**config.mk**
```make
export PLATFORM = ihp-sg13g2
export DESIGN_NAME = seg_scan_ctrl
export DESIGN_NICKNAME = d
export VERILOG_FILES = /design/src/rtl/seg_pkg.sv /design/src/rtl/seg_lzb.sv /design/src/rtl/seg_scan_ctrl.sv
export SDC_FILE = /design/constraint.sdc
export NUM_CORES = 1
export LEC_CHECK = 0
export ABC_CLOCK_PERIOD_IN_PS = 3530
export CORE_MARGIN = 35
export CORE_UTILIZATION = 30
export CTS_CLUSTER_DIAMETER = 40
export DETAILED_ROUTE_END_ITERATION = 8
export DONT_BUFFER_PORTS = 1
export SKIP_CTS_REPAIR_TIMING = 1
export SYNTH_ARGS = -nofsm -noshare
export SYNTH_HDL_FRONTEND = slang
export SYNTH_SLANG_ARGS = --single-unit
```
**constraint.sdc**
```tcl
create_clock -name clk -period 3.53 [get_ports clk]
set_clock_uncertainty 0.1 [all_clocks]
set_input_delay 0.353 -clock clk [delete_from_list [all_inputs] [get_ports clk]]
set_output_delay 0.353 -clock clk [all_outputs]
set_load 0.005 [all_outputs]
```
**src/rtl/seg_pkg.sv**
```systemverilog
// Shared definitions for the 7-segment scan controller: FSM encoding, blank code, clog2 helper.
// Optional leading-zero blanking is enabled with the SEG_LZB_EN macro.
package seg_pkg;

    localparam logic [1:0] ST_OFF   = 2'd0;
    localparam logic [1:0] ST_BLANK = 2'd1;
    localparam logic [1:0] ST_SHOW  = 2'd2;

    localparam logic [3:0] BLANK_CODE = 4'hF;

    function automatic int seg_clog2(input int value);
        int result;
        int v;
        result = 0;
        v = value - 1;
        while (v > 0) begin
            result = result + 1;
            v = v >> 1;
        end
        return result;
    endfunction

endpackage

```
**src/rtl/seg_lzb.sv**
```systemverilog
// Combinational leading-zero blanker: digits above the highest non-zero digit become BLANK_CODE.
// Instantiated by seg_scan_ctrl only when SEG_LZB_EN is defined; digit 0 always passes through.
module seg_lzb
    import seg_pkg::*;
#(
    parameter int NUM_DIGITS = 8
) (
    input  logic [4*NUM_DIGITS-1:0] digits,
    output logic [4*NUM_DIGITS-1:0] blanked
);

    // keep[i] is set when digit i or any digit above it is non-zero
    logic [NUM_DIGITS:1] keep;

    assign keep[NUM_DIGITS] = 1'b0;
    assign blanked[3:0]     = digits[3:0];

    genvar gi;
    generate
        for (gi = NUM_DIGITS - 1; gi >= 1; gi--) begin : g_digit
            assign keep[gi] = keep[gi+1] | (digits[4*gi +: 4] != 4'd0);
            assign blanked[4*gi +: 4] = keep[gi] ? digits[4*gi +: 4] : BLANK_CODE;
        end
    endgenerate

endmodule

```
**src/rtl/seg_scan_ctrl.sv**
```systemverilog
// Multiplexed scan controller for an N-digit common-anode 7-segment display with blanking gaps
// and frame-boundary commits. Define SEG_LZB_EN to apply leading-zero blanking at commit.
module seg_scan_ctrl
    import seg_pkg::*;
#(
    parameter int NUM_DIGITS   = 8,
    parameter int DIV          = 50000,
    parameter int BLANK_CYCLES = 500
) (
    input  logic                    clk,
    input  logic                    rst_n,
    input  logic                    en,
    input  logic                    load,
    input  logic [4*NUM_DIGITS-1:0] digits_in,
    output logic [3:0]              bcd_out,
    output logic [NUM_DIGITS-1:0]   sel_n,
    output logic                    frame_start
);

    localparam int CNT_MAX = (DIV > BLANK_CYCLES) ? DIV : BLANK_CYCLES;
    localparam int CNT_W   = seg_clog2(CNT_MAX + 1);
    localparam int IDX_W   = seg_clog2(NUM_DIGITS);
    localparam bit HAS_BLANK = (BLANK_CYCLES > 0);

    localparam logic [CNT_W-1:0] SHOW_LAST  = CNT_W'(DIV - 1);
    localparam logic [CNT_W-1:0] BLANK_LAST = CNT_W'(HAS_BLANK ? BLANK_CYCLES - 1 : 0);
    localparam logic [IDX_W-1:0] IDX_LAST   = IDX_W'(NUM_DIGITS - 1);
    localparam logic [1:0]       ST_FIRST   = HAS_BLANK ? ST_BLANK : ST_SHOW;

    logic [1:0]       state_reg, state_next;
    logic [IDX_W-1:0] idx_reg, idx_next;
    logic [CNT_W-1:0] cnt_reg, cnt_next;
    logic             commit;

    logic [NUM_DIGITS-1:0][3:0] shadow_reg, shadow_next;
    logic [NUM_DIGITS-1:0][3:0] pending_reg;
    logic                       pend_vld_reg;
    logic [4*NUM_DIGITS-1:0]    commit_frame;

    logic [3:0]            bcd_next;
    logic [NUM_DIGITS-1:0] sel_next;

`ifdef SEG_LZB_EN
    seg_lzb #(
        .NUM_DIGITS(NUM_DIGITS)
    ) u_lzb (
        .digits (pending_reg),
        .blanked(commit_frame)
    );
`else
    assign commit_frame = pending_reg;
`endif

    always_comb begin
        state_next = state_reg;
        idx_next   = idx_reg;
        cnt_next   = cnt_reg;
        commit     = 1'b0;
        if (!en) begin
            state_next = ST_OFF;
            idx_next   = '0;
            cnt_next   = '0;
        end else begin
            case (state_reg)
                ST_OFF: begin
                    state_next = ST_FIRST;
                    idx_next   = '0;
                    cnt_next   = '0;
                    commit     = 1'b1;
                end
                ST_BLANK: begin
                    if (cnt_reg == BLANK_LAST) begin
                        state_next = ST_SHOW;
                        cnt_next   = '0;
                    end else begin
                        cnt_next = cnt_reg + 1'b1;
                    end
                end
                ST_SHOW: begin
                    if (cnt_reg == SHOW_LAST) begin
                        state_next = ST_FIRST;
                        cnt_next   = '0;
                        if (idx_reg == IDX_LAST) begin
                            idx_next = '0;
                            commit   = 1'b1;
                        end else begin
                            idx_next = idx_reg + 1'b1;
                        end
                    end else begin
                        cnt_next = cnt_reg + 1'b1;
                    end
                end
                default: begin
                    state_next = ST_OFF;
                    idx_next   = '0;
                    cnt_next   = '0;
                end
            endcase
        end
    end

    // Outputs are derived from the next-state values so they line up with the registered state.
    always_comb begin
        shadow_next = (commit && pend_vld_reg) ? commit_frame : shadow_reg;
        bcd_next    = (state_next == ST_OFF) ? BLANK_CODE : shadow_next[idx_next];
        sel_next    = '1;
        if (state_next == ST_SHOW) begin
            sel_next[idx_next] = 1'b0;
        end
    end

    always_ff @(posedge clk) begin
        if (!rst_n) begin
            state_reg    <= ST_OFF;
            idx_reg      <= '0;
            cnt_reg      <= '0;
            shadow_reg   <= {NUM_DIGITS{BLANK_CODE}};
            pending_reg  <= {NUM_DIGITS{BLANK_CODE}};
            pend_vld_reg <= 1'b0;
            bcd_out      <= BLANK_CODE;
            sel_n        <= '1;
            frame_start  <= 1'b0;
        end else begin
            state_reg   <= state_next;
            idx_reg     <= idx_next;
            cnt_reg     <= cnt_next;
            shadow_reg  <= shadow_next;
            bcd_out     <= bcd_next;
            sel_n       <= sel_next;
            frame_start <= commit;
            // A load on the commit edge lands after the old pending frame was taken.
            if (load) begin
                pending_reg  <= digits_in;
                pend_vld_reg <= 1'b1;
            end else if (commit) begin
                pend_vld_reg <= 1'b0;
            end
        end
    end

endmodule

```
### Word-level counts from Yosys, hierarchy flattened

Index checks and enable logic that the tools add are counted.

| word-level totals | value |
|---|---|
| register bits after elaboration | 99 |
| bits in latches | 0 |
| bits in writable memories | 0 |
| memory bits (read-only) | 0 |
| input bits | 36 |
| word-level logic and storage cells | 65 |
| memories kept | 0 |

| cells by class | value |
|---|---|
| add/subtract/negate cells | 2 |
| multiply operators | 0 |
| divide/modulo/power cells | 0 |
| magnitude comparators | 2 |
| equal/unequal tests | 6 |
| shift operators | 0 |
| muxes and demuxes | 22 |
| bitwise logic cells | 2 |
| reduce and logical (&&, ||, !) cells | 8 |

Operators by type and width:

| operator | number |
|---|---|
| two-way mux 16 bit | 2 |
| two-way mux 32 bit | 1 |
| case mux 16 bit (2 select lines) | 1 |
| adder 16 x 1 -> 16 bit, second input constant | 1 |
| == test 16 bit, second input constant | 1 |
| == test 16 x 9 -> 1 bit, second input constant | 1 |
| binary-select mux 4 bit (select 3 bit) | 1 |
| two-way mux 3 bit | 3 |
| inverter 8 bit | 1 |
| two-way mux 1 bit | 6 |
| two-way mux 2 bit | 3 |
| case mux 2 bit (3 select lines) | 1 |
| case mux 3 bit (2 select lines) | 1 |
| == test 2 bit, second input constant | 2 |
| zero test 2 bit | 2 |
| < comparator 3 x 4 -> 1 bit, second input constant | 1 |
| two-way mux 4 bit | 1 |
| AND reduction 2 bit | 2 |
| adder 3 x 1 -> 3 bit, second input constant | 1 |
| demux 1 bit (select 3 bit) | 1 |
| == test 3 bit, second input constant | 1 |
| greater-or-equal comparator 3 x 1 -> 1 bit, second input constant | 1 |
| == test 2 x 1 -> 1 bit, second input constant | 1 |
| logical AND 1 bit | 2 |
| other kinds (4) | 4 |

### Depth between registers and ports, before layout

Gate-level depths: netlist of run 1.

| depth | value |
|---|---|
| depth in word-level cells | 10 |
| mapped depth | 10 |

### Worst setup path before layout of run 1

OpenSTA, ideal clock, no wires.

| path | value |
|---|---|
| path type | register -> register |
| from | register cnt_reg[2] |
| to | register bcd_out[1] |
| setup time | 0.133 ns |
| arrival time | 1.529 ns |
| required time | 3.297 ns |
| slack | 1.768 ns |
| stages on the path, launching flop included | 10 |
| buffers on the path | 2 |
| period minus slack after synthesis | 1.762 ns |
| cells stage by stage | dfrbpq_1 nand4_1 or4_1 buf_4 nor4_2 nor2_2 buf_8 mux2_1 a221oi_1 nand4_1 |

| between the ends | value |
|---|---|
| word-level cells in the longest chain between the ends | 8 |
| elaborated cells on any way between the ends | 18 |
| those cells by class | eq/ne: 2; mux: 13; reduce/logical: 3 |

Ends and longest elaborated chain:

| item | line | source |
|---|---|---|
| start: declaration | seg_scan_ctrl.sv:32 | `logic [CNT_W-1:0] cnt_reg, cnt_next;` |
| start signal: assignment | seg_scan_ctrl.sv:126 | `cnt_reg <= cnt_next;` |
| == test 16 bit | seg_scan_ctrl.sv:80 | `if (cnt_reg == SHOW_LAST) begin` |
| two-way mux 1 bit | seg_scan_ctrl.sv:80 |  |
| case mux 1 bit (2 select lines) | seg_scan_ctrl.sv:64 | `case (state_reg)` |
| two-way mux 1 bit | seg_scan_ctrl.sv:59 | `if (!en) begin` |
| logical AND 1 bit | seg_scan_ctrl.sv:104 | `shadow_next = (commit && pend_vld_reg) ? commit_frame : shadow_reg;` |
| two-way mux 32 bit | seg_scan_ctrl.sv:104 |  |
| binary-select mux 4 bit (select 3 bit) | seg_scan_ctrl.sv:105 | `bcd_next = (state_next == ST_OFF) ? BLANK_CODE : shadow_next[idx_next];` |
| two-way mux 4 bit (implied by the code) | seg_scan_ctrl.sv:105 |  |
| end signal: assignment | seg_scan_ctrl.sv:128 | `bcd_out <= bcd_next;` |
| end: declaration | seg_scan_ctrl.sv:15 | `output logic [3:0] bcd_out,` |

Parallel ways exist; a longest one is shown, timed or not. The select of a mux whose other input is x is not followed.
A chain may end at the register's enable or synchronous reset.

### Worst setup path in the final report of run 1

| path | value |
|---|---|
| from | register cnt_reg[2] |
| to | register bcd_out[2] |

Same word-level chain as after synthesis.

==> flow_summary.json, run 1 <==
{
  "synth-main-ff-cell": "dfrbpq_1",
  "die_x_um": 237,
  "rsz0062_at_grt": "false",
  "outcome": "finished with violations",
  "hold_violations": 0,
  "critPathRequiredTime_ns": 3.59,
  "clk_path_buf_depth": 2,
  "place_area_mm2": 0.00904,
  "fin_area_mm2": 0.00986,
  "period_needed_ns": 2.31,
  "p_per_area_mw_per_mm2": 262,
  "failed_checks": "fanout limit",
  "ir_drop_uv": 9590,
  "p_leak_uw": 1.13,
  "antenna_found_initial": 0,
  "cts_tree": "done",
  "io_pins": 49,
  "area_growth_syn_to_layout_pct": 17.2,
  "synth.top_cells.by_count": "dfrbpq_1 (99), nand2_1 (93), nand3_1 (46), nor2_1 (31)",
  "remaining_drc_errors": 0,
  "syn_area_mm2": 0.00841,
  "cts.sinks": 99,
  "core_mm2": 0.0272,
  "max_slew_margin_pct": 79.4,
  "dieArea_mm2": 0.0564,
  "ys_warn_count": 1,
  "drive_gt1_share_pct": 3.24,
  "tap_cells": 0,
  "yosys.area.top_type": "dfrbpq_1",
  "synth.area.top_cells": "dfrbpq_1 (58%), nand2_1 (8.0%), mux2_1 (6.3%), nand3_1 (5.0%), or2_1 (3.1%)",
  "multi_input_area_mm2": 0.00328,
  "critPathLaunchType": "flop",
  "stdcell_count": 587,
  "port_buffers": 0,
  "final_antenna_net_count": 0,
  "fin_tns_setup_ns": 0,
  "grt_pass1_vias": 3444,
  "seqCellArea_mm2": 0.00485,
  "drt-pass1-iter-count": 4,
  "ys_types": 31,
  "tightestPinTransition_ns": 0.516,
  "post-route-period-util_pct": 65.4,
  "drv_fanout": 1,
  "gp_congestion": 0.489,
  "setup-violations-final": 0,
  "synth.most_common_cell": "dfrbpq_1",
  "clock_latency_ns": 0.30,
  "critPathCaptureType": "flop",
  "fmax_mhz": 433,
  "synth_top_area_share_pct": 57.7,
  "crit_type": "flop to flop",
  "grt_max_degree": 41,
  "n_antenna_cell": 0,
  "num-nets-final": 612,
  "holdCritStartpoint": "rst_n",
  "vias_per_cell": 5.63,
  "htreeDepth": 4,
  "drt_iter0_markers": 134,
  "wire_per_inst_um": 27.3,
  "grt_first_pass_wirelength_mm": 24.3,
  "maxSlewViolCount": 0,
  "r2r-start": "cnt_reg[2]",
  "root_buffer": "buf_8",
  "finalWirelength_mm": 16.0,
  "std_cell_rows": 43,
  "hp-class": "input port to flop",
  "dp_cells": 557,
  "synth_cells": 466,
  "cp_max_fo": 8,
  "clk_pin_slew_worst_paths_ns": 0.03,
  "initial_core_util_pct": 31.0,
  "synth_seq_cells": 99,
  "grt_usage_pct": 3.91,
  "overflow": 0,
  "cap_violations": 0,
  "fill_cells": 1725,
  "worstPathArrival_ns": 2.36,
  "cts_made_buffers": 17,
  "startpoint": "cnt_reg[2]",
  "avgSynthCellArea_um2": 18.1,
  "hpwlAfterDp_mm": 12.7,
  "vias": 3304,
  "ys_seq_area_share_pct": 57.7,
  "die_y_um": 237
}
[area by class of cell]
cell class | instances | area share (%)
multi-input cells | 331 | 33.3
tie cells | 99 | 7.29
clock buffers | 17 | 7.60
flip-flops and latches | 99 | 49.2
clock inverters | 13 | 0.718
inverters | 8 | 0.442
repair buffers | 20 | 1.47
[power by group]
part	internal (uW)	switching, uW
combinational	30.3	47.3
sequential	1460	13.7
clock	689	335
[worst max-delay path: stages, from the launching register on]
cell and delay (ns):
dfrbpq_1 0.21, nand4_1 0.27, or4_1 0.33, nor4_2 0.30, nor2_2 0.19, buf_1 0.20, buf_1 0.18, mux2_1 0.17
a22oi_1 0.09, nand4_1 0.14
[metrics by stage]
step	power, uW	utilization, %	hold slack [ns]	setup WS, ns
3_5_place_dp	1560	33.3	0.207	1.25
3_3_place_gp	1560	33.3	0.198	1.34
5_1_grt	2650	36.3	0.0377	1.04
6_report	2580	36.3	0.0419	1.22
4_1_cts	2600	36.3	0.0588	1.23
2_1_floorplan	1550	-	0.183	1.77
[placed cells by master, fill, tap and decap left out, drive strengths merged]
cell,n
a21o,1
a21oi,5
a221oi,7
a22oi,9
and2,1
and3,2
and4,1
buf,37
dfrbpq,99
inv,21
mux2,29
nand2,93
nand2b,10
nand3,46
nand3b,3
nand4,11
nor2,32
nor2b,7
nor3,11
nor4,2
o21ai,10
or2,29
or4,4
tiehi,99
xnor2,10
xor2,8
[kinds of logic after synthesis]
logic type	share of synthesized area [%]
compound gates	4.14
xor+xnor	3.11
buf+inv	3.28
flops	57.7
mux	6.26
other cells	0.0863
simple gates	25.5
[routing by layer]
layer / vias to the layer above / track usage [%] / routed length (um)
Metal3: 57 / 5.95 / 6510
Metal1: 1791 / - / -
Metal2: 1456 / 10.1 / 9280
Metal4: 0 / 0.0155 / 247
Metal5: - / 0 / 0
[path summary, 6_finish.rpt]
path | slack [ns] | to | cells past startpoint
worst max-delay path | 1.22 | bcd_out[2] | 9
worst min register to register | 0.21 | shadow_reg[10] | 2
worst min-delay path | 0.04 | commit_frame[13] | 1
worst max register to register | 1.22 | bcd_out[2] | 9
(Power assumes the default switching activity.)
==> inputs of run 2 (changes only) <==
--- a/config.mk
+++ b/config.mk
@@ -5,7 +5,7 @@
 export SDC_FILE = /design/constraint.sdc
 export NUM_CORES = 1
 export LEC_CHECK = 0
-export ABC_CLOCK_PERIOD_IN_PS = 3530
+export ABC_CLOCK_PERIOD_IN_PS = 2000
 export CORE_MARGIN = 35
 export CORE_UTILIZATION = 30
 export CTS_CLUSTER_DIAMETER = 40
==> constraint.sdc (replaced) <==
create_clock -name clk -period 2 [get_ports clk]
set_clock_uncertainty 0.1 [all_clocks]
set_input_delay 0.2 -clock clk [delete_from_list [all_inputs] [get_ports clk]]
set_output_delay 0.2 -clock clk [all_outputs]
set_load 0.005 [all_outputs]
==> flow_summary.json, run 2 (synthesis results as in run 1) <==
{
  "cp_max_fo": 8,
  "vias_per_cell": 5.38,
  "p_leak_uw": 1.07,
  "tap_cells": 0,
  "area_growth_syn_to_layout_pct": 32.6,
  "port_buffers": 0,
  "num-nets-final": 701,
  "die_x_um": 237,
  "wire_per_inst_um": 25.1,
  "cts.sinks": 99,
  "ir_drop_uv": 9310,
  "rsz0062_at_grt": "false",
  "mostFrequentLayoutCells": "dfrbpq_1 (99), tiehi (99), nand2_1 (93), dlygate4sd3_1 (68), nand3_1 (46)",
  "overflow": 0,
  "drv_fanout": 2,
  "root_buffer": "buf_8",
  "final_antenna_net_count": 0,
  "tightestPinTransition_ns": 0.764,
  "remaining_drc_errors": 0,
  "period_needed_ns": 1.82,
  "clk_pin_slew_worst_paths_ns": 0.03,
  "outcome": "finished with violations",
  "maxSlewViolCount": 0,
  "core_mm2": 0.0272,
  "drt_iter0_markers": 157,
  "failed_checks": "fanout limit",
  "initial_core_util_pct": 31.0,
  "hold_violations": 0,
  "hpwlAfterDp_mm": 12.8,
  "critPathCaptureType": "flop",
  "critPathRequiredTime_ns": 2.07,
  "grt_max_degree": 41,
  "dp_worst_setup_slack_ns": 0.0619,
  "cts_made_buffers": 17,
  "post-route-period-util_pct": 91.2,
  "worstPathArrival_ns": 1.89,
  "grt_first_pass_wirelength_mm": 24.8,
  "clk_path_buf_depth": 2,
  "htreeDepth": 4,
  "vias": 3634,
  "fmax_mhz": 548,
  "setup_ws_ns": 0.177,
  "clock_latency_ns": 0.30,
  "die_y_um": 237,
  "fin_tns_setup_ns": 0,
  "std_cell_rows": 43,
  "cts_tree": "done",
  "gp_congestion": 0.497,
  "io_pins": 49,
  "antenna_found_initial": 0,
  "drt-pass1-iter-count": 4,
  "finalPower_uw": 4660,
  "hp-class": "input port to flop",
  "max_slew_margin_pct": 69.5,
  "critPathLaunchType": "flop",
  "cap_violations": 0,
  "n_antenna_cell": 0,
  "p_per_area_mw_per_mm2": 418,
  "crit_type": "flop to flop",
  "grt_usage_pct": 3.95,
  "grt_pass1_vias": 3652,
  "setup-violations-final": 0,
  "drive_gt1_share_pct": 3.99,
  "dieArea_mm2": 0.0564,
  "finalWirelength_mm": 17.0
}
-- run 2: cell types whose count changed in the layout (fill, tap and decap cells not counted), sizes merged --
cell,change
dlygate4sd3,+68
buf,+21
-- run 2: through the flow --
step	hold WS (ns)	area (um^2)	instances	utilization, %
after CTS	-0.114	10000	606	36.9
after floorplan	0.183	9120	564	-
after global placement	0.204	9190	576	33.8
final	0.0165	11200	676	41.1
after global routing	0.0204	11200	676	41.1
after detailed placement	0.208	9190	576	33.8
-- run 2: path summary, 6_finish.rpt --
kind	cells after the start	endpoint	start	slack [ns]
max reg2reg	9	bcd_out[3]	cnt_reg[2]	0.18
min	2	pend_vld_reg	rst_n	0.02
max	9	bcd_out[3]	cnt_reg[2]	0.18
min reg2reg	2	shadow_reg[25]	shadow_reg[25]	0.21
-- run 2: power breakdown --
group	switching [uW]	internal, uW
clock network	602	1220
logic	103	129
registers	25.2	2580
-- run 2: cell type report --
type                    instances  area [um^2]
inverters                       8         43.5
flip-flops and latches         99         4850
clock inverters                13         70.8
tie cells                      99          719
multi-input cells             331         3290
clock buffers                  17          749
repair buffers                109         1430
fillers                      1644        16000
-- run 2: layer usage --
| layer | GRT usage, % | routed length, um | share of wire [%] |
|---|---|---|---|
| Metal5 | 0 | 0 | 0 |
| Metal4 | 0.0155 | 342 | 2.0 |
| Metal3 | 6.23 | 6790 | 40 |
| Metal2 | 9.95 | 9850 | 58 |
-- run 2: critical path: stages (launching register included) --
cell      delay, ns
dfrbpq_1       0.22
nand4_1        0.15
or4_1          0.26
nor4_2         0.20
nor2_2         0.09
buf_2          0.14
buf_2          0.12
mux2_1         0.14
a221oi_1       0.14
nand4_1        0.12
==> inputs of run 3 (changes only) <==
--- a/config.mk
+++ b/config.mk
@@ -11,6 +11,7 @@
 export CTS_CLUSTER_DIAMETER = 40
 export DETAILED_ROUTE_END_ITERATION = 8
 export DONT_BUFFER_PORTS = 1
+export SETUP_SLACK_MARGIN = 0.4
 export SKIP_CTS_REPAIR_TIMING = 1
 export SYNTH_ARGS = -nofsm -noshare
 export SYNTH_HDL_FRONTEND = slang
==> flow_summary.json, run 3 (synthesis results as in run 1) <==
{
  "clk_pin_slew_worst_paths_ns": 0.03,
  "cpMaxStageDelayCell": "or4_1",
  "cp_common_cell": "nand4_1",
  "hold_ws_ns": -0.00821,
  "critPathLaunchType": "flop",
  "pwr-share-clk_pct": 38.9,
  "combPwrFrac_pct": 5.3,
  "die_x_um": 237,
  "seqCellArea_mm2": 0.00486,
  "maxSlewViolCount": 0,
  "gp_congestion": 0.496,
  "failed_checks": "hold timing, fanout limit",
  "grt_max_degree": 41,
  "seqPwrFrac_pct": 55.7,
  "mostFrequentLayoutCells": "tiehi (99), dfrbpq_1 (94), nand2_1 (91), dlygate4sd3_1 (75)",
  "hp-class": "input port to flop",
  "cts.sinks": 99,
  "hpwlAfterDp_mm": 12.5,
  "finalPower_uw": 4680,
  "ir_drop_uv": 7990,
  "grt_usage_pct": 3.86,
  "overflow": 0,
  "num-nets-final": 728,
  "fin_tns_setup_ns": 0,
  "core_mm2": 0.0272,
  "htreeDepth": 4,
  "final_antenna_net_count": 0,
  "tightestPinTransition_ns": 0.690,
  "multi_input_area_mm2": 0.00332,
  "period_needed_ns": 1.79,
  "port_buffers": 0,
  "root_buffer": "buf_8",
  "n_antenna_cell": 0,
  "crit_type": "flop to flop",
  "cp_max_fo": 8,
  "drv_fanout": 2,
  "tap_cells": 0,
  "clock_latency_ns": 0.30,
  "grt_first_pass_wirelength_mm": 24.1,
  "setup-violations-final": 0,
  "die_y_um": 237,
  "antenna_found_initial": 0,
  "vias_per_cell": 5.37,
  "finalWirelength_mm": 17.7,
  "io_pins": 49,
  "crit_chain": "nand4_1 > or4_1 > nor3_2 > buf_2 > or2_1 > nand2_2 > a221oi_1 > nand4_1",
  "drt-pass1-iter-count": 4,
  "fill_cells": 1605,
  "grt_pass1_vias": 3511,
  "critPathRequiredTime_ns": 2.06,
  "post-route-period-util_pct": 89.5,
  "final_common_cell": "tiehi",
  "vias": 3777,
  "p_leak_uw": 1.06,
  "power.internal_uw": 3940,
  "clk_path_buf_depth": 2,
  "initial_core_util_pct": 31.0,
  "remaining_drc_errors": 0,
  "worstPathArrival_ns": 1.85,
  "cts_tree": "done",
  "critPathCaptureType": "flop",
  "fmax_mhz": 558,
  "max_slew_margin_pct": 72.5,
  "cap_violations": 0,
  "area_growth_syn_to_layout_pct": 37.1,
  "std_cell_rows": 43,
  "cts_made_buffers": 17,
  "outcome": "finished with violations",
  "p_sw_share_pct": 15.7,
  "dieArea_mm2": 0.0564,
  "drive_gt1_share_pct": 6.54,
  "rsz0062_at_grt": "true",
  "wire_per_inst_um": 25.2,
  "drt_iter0_markers": 157,
  "p_per_area_mw_per_mm2": 406,
  "hold_violations": 2,
  "p_switching_uw": 736,
  "cpPeakStageDelay_ns": 0.30
}
==> run 3: path summary, 6_finish.rpt <==
check | slack [ns] | cells after the start | end | from
hold reg to reg | 0.21 | 2 | shadow_reg[11] | shadow_reg[11]
setup / recovery | 0.21 | 8 | bcd_out[2] | cnt_reg[2]
setup reg to reg | 0.21 | 8 | bcd_out[2] | cnt_reg[2]
hold / removal | -0.008 | 3 | commit_frame[5] | load
==> run 3: critical path: cells and delay by family (launching register included) <==
family,cells,cell delay (ns)
AO/OA/AOI/OAI,1,0.19
AND/OR/NAND/NOR,6,0.99
buffers and inverters,1,0.17
flip-flops,1,0.20
==> run 3: layer usage <==
layer	vias up	global-route usage (%)	wire, um
Metal1	2022	-	-
Metal2	1662	9.70	9730
Metal3	91	6.10	7390
Metal4	2	0	606
Metal5	-	0	7
==> run 3: cell type report <==
type                    instances  share of cell area (%)
flip-flops and latches         99                    42.1
multi-input cells             331                    28.8
inverters                       8                   0.378
repair buffers                136                    15.3
tie cells                      99                    6.23
clock inverters                13                   0.614
clock buffers                  17                    6.50
==> run 3: stage by stage <==
step	std cells	hold WS [ns]	area [um^2]	worst slack, ns	util (%)
after CTS	595	-0.0855	9930	0.0527	36.6
after global placement	565	0.175	9110	0.110	33.5
after floorplan	564	0.161	9130	0.329	-
after global routing	703	0.0179	11500	0.101	42.5
final	703	-0.00821	11500	0.209	42.5
after detailed placement	565	0.175	9110	0.0687	33.5
==> run 3: power by group through the flow <==
| stage | sequential [uW] | combinational [uW] | clock [uW] |
|---|---|---|---|
| global route | 2610 | 275 | 1930 |
| finish | 2610 | 250 | 1820 |
| global placement | 2630 | 128 | 0 |
| CTS | 2610 | 133 | 1860 |
| detailed placement | 2630 | 132 | 0 |
| floorplan | 2620 | 121 | 0 |
